[config.mk]
export PLATFORM = asap7
export DESIGN_NAME = imem_low_load_controller
export DESIGN_NICKNAME = d
export VERILOG_FILES = /design/src/rtl/imem_low_load_controller_pkg.sv /design/src/rtl/imem_low_load_controller_read_arbiter.sv /design/src/rtl/imem_low_load_controller.sv
export SDC_FILE = /design/constraint.sdc
export NUM_CORES = 1
export LEC_CHECK = 0
export BUFFER_PORTS_ARGS = -buffer_cell BUFx2_ASAP7_75t_R
export CORE_MARGIN = 2
export CORE_UTILIZATION = 30
export CORNER = BC
export CTS_CLUSTER_SIZE = 40
export DETAILED_ROUTE_END_ITERATION = 10
export PLACE_DENSITY = 0.57
export SLEW_MARGIN = 20
export SYNTH_ARGS = -nofsm -noshare
export SYNTH_HDL_FRONTEND = slang
export SYNTH_SLANG_ARGS = --single-unit
[constraint.sdc]
# times in ps, capacitances in fF
create_clock -name CLOCK -period 270 [get_ports CLOCK]
set_input_delay 27 -clock CLOCK [delete_from_list [all_inputs] [get_ports CLOCK]]
set_output_delay 27 -clock CLOCK [all_outputs]
set_load 5 [all_outputs]
[src/rtl/imem_low_load_controller_pkg.sv]
// Shared types and constants for the low instruction-memory load controller.
// Widths, legal burst bounds and the controller state encoding live here.
package imem_low_load_controller_pkg;

   localparam int DATA_W = 16;
   localparam int ADDR_W = 4;
   localparam int DEPTH  = 2 ** ADDR_W;

   // WORD_COUNT is one bit wider than an address so a full-depth burst fits
   localparam logic [ADDR_W:0] WORD_COUNT_MIN = (ADDR_W + 1)'(1);
   localparam logic [ADDR_W:0] WORD_COUNT_MAX = (ADDR_W + 1)'(DEPTH);

   typedef enum logic [1:0] {
      BOOT,
      IDLE,
      LOAD,
      FLUSH
   } loadState_e;

endpackage

[src/rtl/imem_low_load_controller_read_arbiter.sv]
// Shares the register file's single read port between CPU fetch and debug
// readback; debug only wins while the controller idles and the CPU is stopped.
module imem_read_arbiter
   import imem_low_load_controller_pkg::*;
(
   input  logic              cpuRun_i,
   input  logic              isIdle_i,
   input  logic              dbgReq_i,
   input  logic [ADDR_W-1:0] dbgAddr_i,
   input  logic [ADDR_W-1:0] pcAddr_i,
   output logic              grant_o,
   output logic [ADDR_W-1:0] readSel_o
);

   always_comb begin
      grant_o   = dbgReq_i & ~cpuRun_i & isIdle_i;
      readSel_o = grant_o ? dbgAddr_i : pcAddr_i;
   end

endmodule

[src/rtl/imem_low_load_controller.sv]
// Streams a burst of words into the low 16-slot instruction register file,
// holding the CPU for the duration and keeping the BIOS-capture edge write-free.
module imem_low_load_controller
   import imem_low_load_controller_pkg::*;
(
   input  logic              CLOCK,
   input  logic              RESET,
   input  logic              START,
   input  logic [ADDR_W-1:0] BASE_ADDR,
   input  logic [ADDR_W:0]   WORD_COUNT,
   input  logic [DATA_W-1:0] DATA_IN,
   input  logic              DATA_VALID,
   output logic              DATA_READY,
   output logic              WRITE_ENABLE,
   output logic [ADDR_W-1:0] WRITE_SELECT,
   output logic [DATA_W-1:0] IMEM_INPUT,
   input  logic              CPU_RUN,
   input  logic [ADDR_W-1:0] PC_ADDR,
   input  logic              DBG_READ_REQ,
   input  logic [ADDR_W-1:0] DBG_READ_ADDR,
   output logic              DBG_READ_GRANT,
   output logic [ADDR_W-1:0] READ_SELECT,
   output logic              CPU_HALT,
   output logic              BUSY,
   output logic              DONE,
   output logic              CMD_ERROR
);

   loadState_e        state_q, state_d;
   logic [ADDR_W-1:0] addr_q, addr_d;
   logic [ADDR_W:0]   remaining_q, remaining_d;
   logic              writeEn_q, writeEn_d;
   logic [ADDR_W-1:0] writeSel_q, writeSel_d;
   logic [DATA_W-1:0] writeData_q, writeData_d;
   logic              cpuHalt_q, cpuHalt_d;
   logic              busy_q, busy_d;
   logic              cmdError_q, cmdError_d;
   logic              countLegal;
   logic              handshake;

   assign countLegal = (WORD_COUNT >= WORD_COUNT_MIN) && (WORD_COUNT <= WORD_COUNT_MAX);
   assign handshake  = DATA_VALID && DATA_READY;

   // Ready is a pure state decode, so it drops the moment FLUSH is entered
   always_comb begin
      DATA_READY = (state_q == LOAD);
      DONE       = (state_q == FLUSH);
   end

   always_comb begin
      state_d     = state_q;
      addr_d      = addr_q;
      remaining_d = remaining_q;
      writeEn_d   = 1'b0;
      writeSel_d  = writeSel_q;
      writeData_d = writeData_q;
      cmdError_d  = 1'b0;

      case (state_q)
         BOOT: begin
            state_d = IDLE;
         end
         IDLE: begin
            if (START) begin
               if (countLegal) begin
                  addr_d      = BASE_ADDR;
                  remaining_d = WORD_COUNT;
                  state_d     = LOAD;
               end else begin
                  cmdError_d = 1'b1;
               end
            end
         end
         LOAD: begin
            if (handshake) begin
               writeEn_d   = 1'b1;
               writeSel_d  = addr_q;
               writeData_d = DATA_IN;
               addr_d      = addr_q + ADDR_W'(1);
               remaining_d = remaining_q - (ADDR_W + 1)'(1);
               if (remaining_q == (ADDR_W + 1)'(1)) begin
                  state_d = FLUSH;
               end
            end
         end
         FLUSH: begin
            state_d = IDLE;
         end
         default: begin
            state_d = BOOT;
         end
      endcase

      busy_d    = (state_d != IDLE);
      cpuHalt_d = (state_d == LOAD) || (state_d == FLUSH);
   end

   // Reset drops any pending write immediately; the file reloads BIOS itself
   always_ff @(posedge CLOCK or posedge RESET) begin
      if (RESET) begin
         state_q     <= BOOT;
         addr_q      <= '0;
         remaining_q <= '0;
         writeEn_q   <= 1'b0;
         writeSel_q  <= '0;
         writeData_q <= '0;
         cpuHalt_q   <= 1'b0;
         busy_q      <= 1'b1;
         cmdError_q  <= 1'b0;
      end else begin
         state_q     <= state_d;
         addr_q      <= addr_d;
         remaining_q <= remaining_d;
         writeEn_q   <= writeEn_d;
         writeSel_q  <= writeSel_d;
         writeData_q <= writeData_d;
         cpuHalt_q   <= cpuHalt_d;
         busy_q      <= busy_d;
         cmdError_q  <= cmdError_d;
      end
   end

   assign WRITE_ENABLE = writeEn_q;
   assign WRITE_SELECT = writeSel_q;
   assign IMEM_INPUT   = writeData_q;
   assign CPU_HALT     = cpuHalt_q;
   assign BUSY         = busy_q;
   assign CMD_ERROR    = cmdError_q;

   imem_read_arbiter uReadArbiter (
      .cpuRun_i  (CPU_RUN),
      .isIdle_i  (state_q == IDLE),
      .dbgReq_i  (DBG_READ_REQ),
      .dbgAddr_i (DBG_READ_ADDR),
      .pcAddr_i  (PC_ADDR),
      .grant_o   (DBG_READ_GRANT),
      .readSel_o (READ_SELECT)
   );

endmodule

==> results of run 1 <==
## layer usage
metal,up-vias,share of wire [%]
M1,799,-
M2,1071,39
M3,161,40
M4,29,17
M5,0,3.8
M6,0,0
M7,-,0
## power breakdown
| part | switching, mW | internal [mW] | leakage, nW |
|---|---|---|---|
| clock | 0.0681 | 0.0689 | 0.663 |
| combinational | 0.234 | 0.181 | 12.2 |
| sequential | 0.0485 | 0.300 | 4.04 |
| total | 0.351 | 0.550 | 16.9 |
## placed cells by master, fill, tap and decap left out, drive strengths merged
cell type / count
BUF: 78
INV: 44
DFFASRHQN: 34
TIEHI: 34
OA21: 20
OR2: 16
AND2: 10
AO21: 8
NAND2: 6
AND3: 6
NOR2: 5
OA211: 5
AOI21: 4
OR3: 4
AND4: 4
OR4: 3
AO32: 3
AO222: 3
AO221: 2
XNOR2: 2
AOI211: 1
AOI221: 1
AO22: 1
AO211: 1
OR5: 1
## worst max-delay path, stage by stage (launching register included)
cell and delay, ps:
DFFASRHQNx1 69, NAND2x1 54, INVx1 31, BUFx2 29
## area by class of cell
type                       instances  area share (%)
inverter                          43           5.517
clock buffer                       7           2.182
tap                               68           5.599
tie                               34           4.199
clock inverter                     1          0.2470
multi-input combinational        106           31.17
timing repair buffer              71           14.70
sequential                        34           36.39
## through the flow
| stage | cells | hold slack, ps | setup slack (ps) | area, sq um |
|---|---|---|---|---|
| global placement | 356 | 39.37 | 68.25 | 34.55 |
| CTS | 364 | 9.764 | 20.99 | 35.41 |
| detailed placement | 356 | 39.55 | 66.92 | 34.55 |
| finish | 364 | 10.03 | 19.18 | 35.41 |
| floorplan | 223 | 38.04 | 68.37 | 27.91 |
| global route | 364 | 7.645 | 8.987 | 35.41 |
## flip-flops by register name, indices dropped and copies added, names as in the netlist
signal	count
IMEM_INPUT	16
remaining_q	5
CPU_HALT	1
addr_q	4
CMD_ERROR	1
state_q	1
WRITE_SELECT	4
BUSY	1
WRITE_ENABLE	1
## cell families (layout without fill, tap and decap cells)
kind of cell,Yosys count,after routing,synth area share (%)
other cells,1,34,0.1653
flops,34,34,48.71
simple gates,55,55,18.84
buf+inv,49,122,9.421
compound gates,49,49,21.60
xor+xnor,2,2,1.267
## path summary, 6_finish.rpt
| kind | from | to | cells past startpoint |
|---|---|---|---|
| worst min register to register | WRITE_SELECT[0] | WRITE_SELECT[0] | 1 |
| min in group asynchronous | RESET | IMEM_INPUT[12] | 2 |
| worst max-delay path | state_q[0] | DATA_READY | 3 |
| max in group asynchronous | RESET | remaining_q[0] | 3 |
| worst min-delay path | DATA_IN[5] | IMEM_INPUT[5] | 3 |
| worst max register to register | state_q[0] | addr_q[1] | 4 |
==> summary.md, run 1 <==
| Metric | Value |
|---|---|
| Outcome | `complete, no violations` |
| Highest clock rate | `3.987 GHz` |
| GRT busiest layer | `M2` |
| Synth cell count leaders | `INVx1 (39), DFFASRHQNx1 (34), OA21x2 (20)` |
| IO buf count | `69` |
| Largest net degree at the start of global routing | `28` |
| Setup Viol. Count Final | `0` |
| Vias/cell | `5.659` |
| Clock Latency Late Sink | `38 ps` |
| Worst Setup Start Kind | `flop` |
| Worst EP arrival | `224 ps` |
| Final total power | `900.6 uW` |
| Synthesis-stage register bit count | `34` |
| Post-DRT Antenna Nets | `0` |
| CTS Buffer Depth | `2` |
| Area Overhead vs Synth | `33.83%` |
| IO Pins | `70` |
| Vias in the first global route | `1905` |
| # hold bufs at CTS | `0` |
| Mean Syn Cell Area | `0.1393 sq um` |
| Worst-Margin Slew | `115.9 ps` |
| DP Wirelength | `519.5 um` |
| Worst slew margin | `63.79%` |
| Area share of the largest cell type after synthesis | `48.71%` |
| Post-synth top area cell | `DFFASRHQNx1` |
| Share of cells above drive strength 1 | `48.31%` |
| Seq/Total Area, Yosys | `48.71%` |
| Clock transition at path regs | `26 ps` |
| M2 Resource Use GR | `9.150%` |
| Die area | `179.3 sq um` |
| H-tree Lvls | `2` |
| CTS tree | `built` |
| Max-slew violations | `0` |
| Final Hold Viols | `0` |
| Iter 0 DRT Violations | `32` |
| Dominant cells by area after synthesis | `DFFASRHQNx1 (49%), OA21x2 (7.7%), INVx1 (6.4%)` |
| Routed WL | `654 um` |
| Most frequent cell after synthesis | `INVx1` |
| Total core area | `85.26 sq um` |
| Hold crit path type | `input pin to flop` |
| Post-Syn Instances | `190` |
| Routed via count | `2060` |
| Critical path class | `flop to primary output` |
| Layout Skew | `2.803 ps` |
| Avg WL per Cell | `1.797 um` |
| M4 routed WL | `109 um` |
| RSZ-0062 raised after global routing | `no` |
| Chip Width | `13.39 um` |
| Cell Pwr Density | `25430 mW/mm^2` |
| GR Layer Usage M4 | `3.794%` |
| Post-CTS setup buffer count | `0` |
| Setup TNS | `0 ps` |
| Post-layout util | `41.54%` |
| Synth cell types | `33` |
| Max Cap Viol | `0` |
| Row count | `34` |
| Flop2flop setup slack | `60 ps` |
| Synth warn | `1` |
| Min Tclk post-route | `250.8 ps` |
| Chip Height | `13.39 um` |
| Congestion Overflow GR | `0` |
| Antenna fix cells | `0` |
| M3 WL | `264 um` |
| Asr flop ratio synth | `100.0%` |
| Post-synth top flop | `DFFASRHQNx1` |
| CTS buffer count | `5` |
| CP required | `243 ps` |
| Global-route wire length before repair | `1015 um` |
| Register area | `12.89 sq um` |
| GRT Total Usage | `4.386%` |
| Drt first pass iters | `4` |
| Post-CTS sizing | `0` |
| Fillers | `455` |
| Leakage power | `16.89 nW` |
| Initial Utilization | `31.04%` |
| Crit path max fanout | `14` |
| Clk root buf | `BUFx2` |
| Synthesized area | `26.46 sq um` |
| M3 Use GR | `7.491%` |
| Tcrit/Tclk final | `92.90%` |
| Final nets | `334` |
| Crit path capture type | `primary output` |
| Clock sinks | `34` |
| Peak VDD IR | `4.520 mV` |
| GP Congestion | `0.5624` |
| DRC | `0` |
| Routed M2 length | `255 um` |
| Multi-input logic area | `11.04 sq um` |
Note: power is estimated with default switching activity, not from simulation.
==> run 2, diff against run 1 <==
--- a/config.mk
+++ b/config.mk
@@ -5,8 +5,8 @@
 export SDC_FILE = /design/constraint.sdc
 export NUM_CORES = 1
 export LEC_CHECK = 0
+export ABC_AREA = 1
 export BUFFER_PORTS_ARGS = -buffer_cell BUFx2_ASAP7_75t_R
-export CORE_MARGIN = 2
 export CORE_UTILIZATION = 30
 export CORNER = BC
 export CTS_CLUSTER_SIZE = 40
==> summary.md, run 2 <==
| Metric | Value |
|---|---|
| Dominant cells by area after synthesis | `DFFASRHQNx1 (46%), AO21x1 (10%), NAND2x1 (7.2%) (was DFFASRHQNx1 (49%), OA21x2 (7.7%), INVx1 (6.4%))` |
| R2R Path End | `addr_q[2] (was addr_q[1])` |
| Crit path max fanout | `9 (was 14)` |
| Post-DRT Antenna Nets | `0 (unchanged)` |
| Peak VDD IR | `5.669 mV (was 4.520 mV)` |
| M3 WL | `259 um (was 264 um)` |
| Synth warn | `1 (unchanged)` |
| Clock transition at path regs | `24 ps (was 26 ps)` |
| Number of flip-flops in the largest register | `16 (unchanged)` |
| Iter 0 DRT Violations | `90 (was 32)` |
| Slowest CP cell | `DFFASRHQNx1 (unchanged)` |
| CTS buffer count | `5 (unchanged)` |
| Crit path capture type | `primary output (unchanged)` |
| IO Pins | `70 (unchanged)` |
| Row count | `35 (was 34)` |
| Leakage power | `16.86 nW (was 16.89 nW)` |
| Flop2flop setup slack | `57 ps (was 60 ps)` |
| CP dominant cell by count | `NOR2x1` |
| DRC | `0 (unchanged)` |
| Asr flop ratio synth | `100.0% (unchanged)` |
| Max-slew violations | `0 (unchanged)` |
| Register area | `12.89 sq um (unchanged)` |
| Post-synth top flop | `DFFASRHQNx1 (unchanged)` |
| Share of cells above drive strength 1 | `30.43% (was 48.31%)` |
| Clk root buf | `BUFx2 (unchanged)` |
| Tcrit/Tclk final | `90.63% (was 92.90%)` |
| Drt first pass iters | `3 (was 4)` |
| Die area | `136.4 sq um (was 179.3 sq um)` |
| RR Startpoint | `CPU_HALT (was state_q[0])` |
| GP Congestion | `0.5349 (was 0.5624)` |
| Most frequent cell after synthesis | `INVx1 (unchanged)` |
| Multi-input logic area | `12.57 sq um (was 11.04 sq um)` |
| Worst Setup Start Kind | `flop (unchanged)` |
| Most frequent cells in the layout | `BUFx2 (76), INVx1 (43), DFFASRHQNx1 (34), TIEHIx1 (34), AO21x1 (32) (was BUFx2 (74), INVx1 (39), DFFASRHQNx1 (34), TIEHIx1 (34), OA21x2 (20))` |
| Cell Pwr Density | `29980 mW/mm^2 (was 25430 mW/mm^2)` |
| IO buf count | `69 (unchanged)` |
| Post-Syn Instances | `216 (was 190)` |
| Synth cell count leaders | `INVx1 (43), DFFASRHQNx1 (34), AO21x1 (32) (was INVx1 (39), DFFASRHQNx1 (34), OA21x2 (20))` |
| DP Wirelength | `456.7 um (was 519.5 um)` |
| CP required | `243 ps (about the same)` |
| CTS Buffer Depth | `2 (unchanged)` |
| Clock Latency Late Sink | `37 ps (was 38 ps)` |
| Congestion Overflow GR | `0 (unchanged)` |
| Min Tclk post-route | `244.7 ps (was 250.8 ps)` |
| Post-CTS setup buffer count | `0 (unchanged)` |
| Worst reg2reg path depth | `6 (was 4)` |
| Setup Viol. Count Final | `0 (unchanged)` |
| CTS tree | `built (unchanged)` |
| Vias in the first global route | `1997 (was 1905)` |
| Outcome | `complete, no violations (unchanged)` |
| Routed M2 length | `223 um (was 255 um)` |
| Initial Utilization | `30.93% (was 31.04%)` |
| Hold depth | `3 (unchanged)` |
| Clock sinks | `34 (unchanged)` |
| # hold bufs at CTS | `0 (unchanged)` |
| Largest net degree at the start of global routing | `21 (was 28)` |
| Post-synth top area cell | `DFFASRHQNx1 (unchanged)` |
| H-tree Lvls | `2 (unchanged)` |
| Hold Path End | `IMEM_INPUT[14] (was IMEM_INPUT[5])` |
| Setup TNS | `0 ps (unchanged)` |
| CP delay by family, top | `simple AND/OR/NAND/NOR gates (was flip-flops)` |
| M4 routed WL | `36 um (was 109 um)` |
| Final total power | `1.107 mW (was 900.6 uW)` |
| Critical-path cell list | `INVx3 > NOR2x1 > AND3x1 > NOR2x1 > AO21x1 > BUFx2 (was NAND2x1 > INVx1 > BUFx2)` |
| Fillers | `526 (was 455)` |
| Hold path start | `DATA_IN[14] (was DATA_IN[5])` |
| Layout Skew | `2.580 ps (was 2.803 ps)` |
| GRT Total Usage | `5.269% (was 4.386%)` |
| CP bufs+invs | `2 (unchanged)` |
| RSZ-0062 raised after global routing | `no (unchanged)` |
| Most common cell after layout, fill and taps aside | `BUFx2 (unchanged)` |
| Routed WL | `573 um (was 654 um)` |
| Highest clock rate | `4.087 GHz (was 3.987 GHz)` |
| Worst EP arrival | `218 ps (was 224 ps)` |
| Synthesized area | `28.10 sq um (was 26.46 sq um)` |
| Avg WL per Cell | `1.462 um (was 1.797 um)` |
| Critical path class | `flop to primary output (unchanged)` |
| Global-route wire length before repair | `918 um (was 1015 um)` |
| Max Cap Viol | `0 (unchanged)` |
| Total core area | `90.83 sq um (was 85.26 sq um)` |
| Seq/Total Area, Yosys | `45.87% (was 48.71%)` |
| Mean Syn Cell Area | `0.1301 sq um (was 0.1393 sq um)` |
| Worst slew margin | `61.25% (was 63.79%)` |
| Chip Height | `11.68 um (was 13.39 um)` |
| Post-CTS sizing | `0 (unchanged)` |
| Area Overhead vs Synth | `31.45% (was 33.83%)` |
| Hold crit path type | `input pin to flop (unchanged)` |
| Final Hold Viols | `0 (unchanged)` |
| Routed via count | `2076 (was 2060)` |
| Area share of the largest cell type after synthesis | `45.87% (was 48.71%)` |
| Chip Width | `11.68 um (was 13.39 um)` |
| Worst-Margin Slew | `124.0 ps (was 115.9 ps)` |
| Synthesis-stage register bit count | `34 (unchanged)` |
| Synth cell types | `20 (was 33)` |
| Placement Setup Slack | `58.75 ps (was 66.92 ps)` |
| Antenna fix cells | `0 (unchanged)` |
| Vias/cell | `5.296 (was 5.659)` |
| Final nets | `360 (was 334)` |
| Peak per-stage delay on the critical path | `59 ps (was 69 ps)` |
| Post-route setup slack | `25.31 ps (was 19.18 ps)` |
==> run 2: cell types whose count changed in the layout (fill, tap and decap cells not counted), sizes merged, moves of 4 or more <==
| cell | change |
|---|---|
| AO21 | +24 |
| OA21 | -20 |
| NAND2 | +17 |
| NOR2 | +17 |
| OR2 | -16 |
| AND3 | +15 |
| OAI21 | +12 |
| OA211 | -5 |
| AND2 | -4 |
| AND4 | -4 |
| OR3 | -4 |
| XOR2 | +4 |
==> run 2: cell families after synthesis <==
| family | Yosys count | synth area share [%] |
|---|---|---|
| simple gates | 74 | 24.86 |
| compound gates | 49 | 17.02 |
| xor+xnor | 5 | 2.854 |
| flops | 34 | 45.87 |
| other cells | 1 | 0.1557 |
| buf+inv | 53 | 9.237 |
==> run 2: stage by stage <==
| step | area (sq um) | utilization [%] | hold slack, ps | cells |
|---|---|---|---|---|
| after floorplan | 29.54 | - | 38.20 | 249 |
| after global placement | 36.35 | 40.02 | 47.48 | 384 |
| after detailed placement | 36.35 | 40.02 | 47.62 | 384 |
| after CTS | 36.93 | 40.66 | 6.831 | 392 |
| after global routing | 36.93 | 40.66 | 5.776 | 392 |
| final | 36.93 | 40.66 | 6.966 | 392 |
==> run 2: worst max-delay path by stage <==
stage	from	to	slack [ps]	depth (start not counted)
final	CPU_HALT	READ_SELECT[1]	25	6
after global routing	CPU_HALT	READ_SELECT[1]	16	6
after CTS	CPU_HALT	READ_SELECT[1]	24	6
after detailed placement	CPU_HALT	addr_q[2]	59	6
after global placement	CPU_HALT	remaining_q[0]	62	6
after floorplan	CPU_HALT	READ_SELECT[0]	70	6
==> run 2: final cells by class <==
cell class,count,area share [%]
flip-flops and latches,34,34.90
multi-input cells,128,34.03
repair buffers,72,14.33
inverters,46,5.606
well taps,70,5.527
tie cells,34,4.027
clock buffers,7,1.382
clock inverters,1,0.1974
==> run 2: tightest hold or removal path: cells and delay by family <==
family          cells  cell delay [ps]
simple gates        1               10
compound gates      1               12
buf+inv             1               10
==> run 2: per-layer routing <==
metal / up-vias / part of all wire [%] / track usage [%]
M1: 841 / - / -
M2: 1063 / 39 / 11.54
M3: 108 / 45 / 9.715
M4: 64 / 6.3 / 1.626
M5: 0 / 9.4 / 3.122
M6: 0 / 0 / 0
M7: - / 0 / 0
==> run 2: power breakdown <==
group	leakage (nW)	switching (mW)	internal [mW]	total (mW)
Sequential	3.83	0.0626	0.311	0.374
Combinational	12.7	0.385	0.247	0.632
Clock	0.353	0.0645	0.0363	0.101
Total	16.9	0.512	0.595	1.11
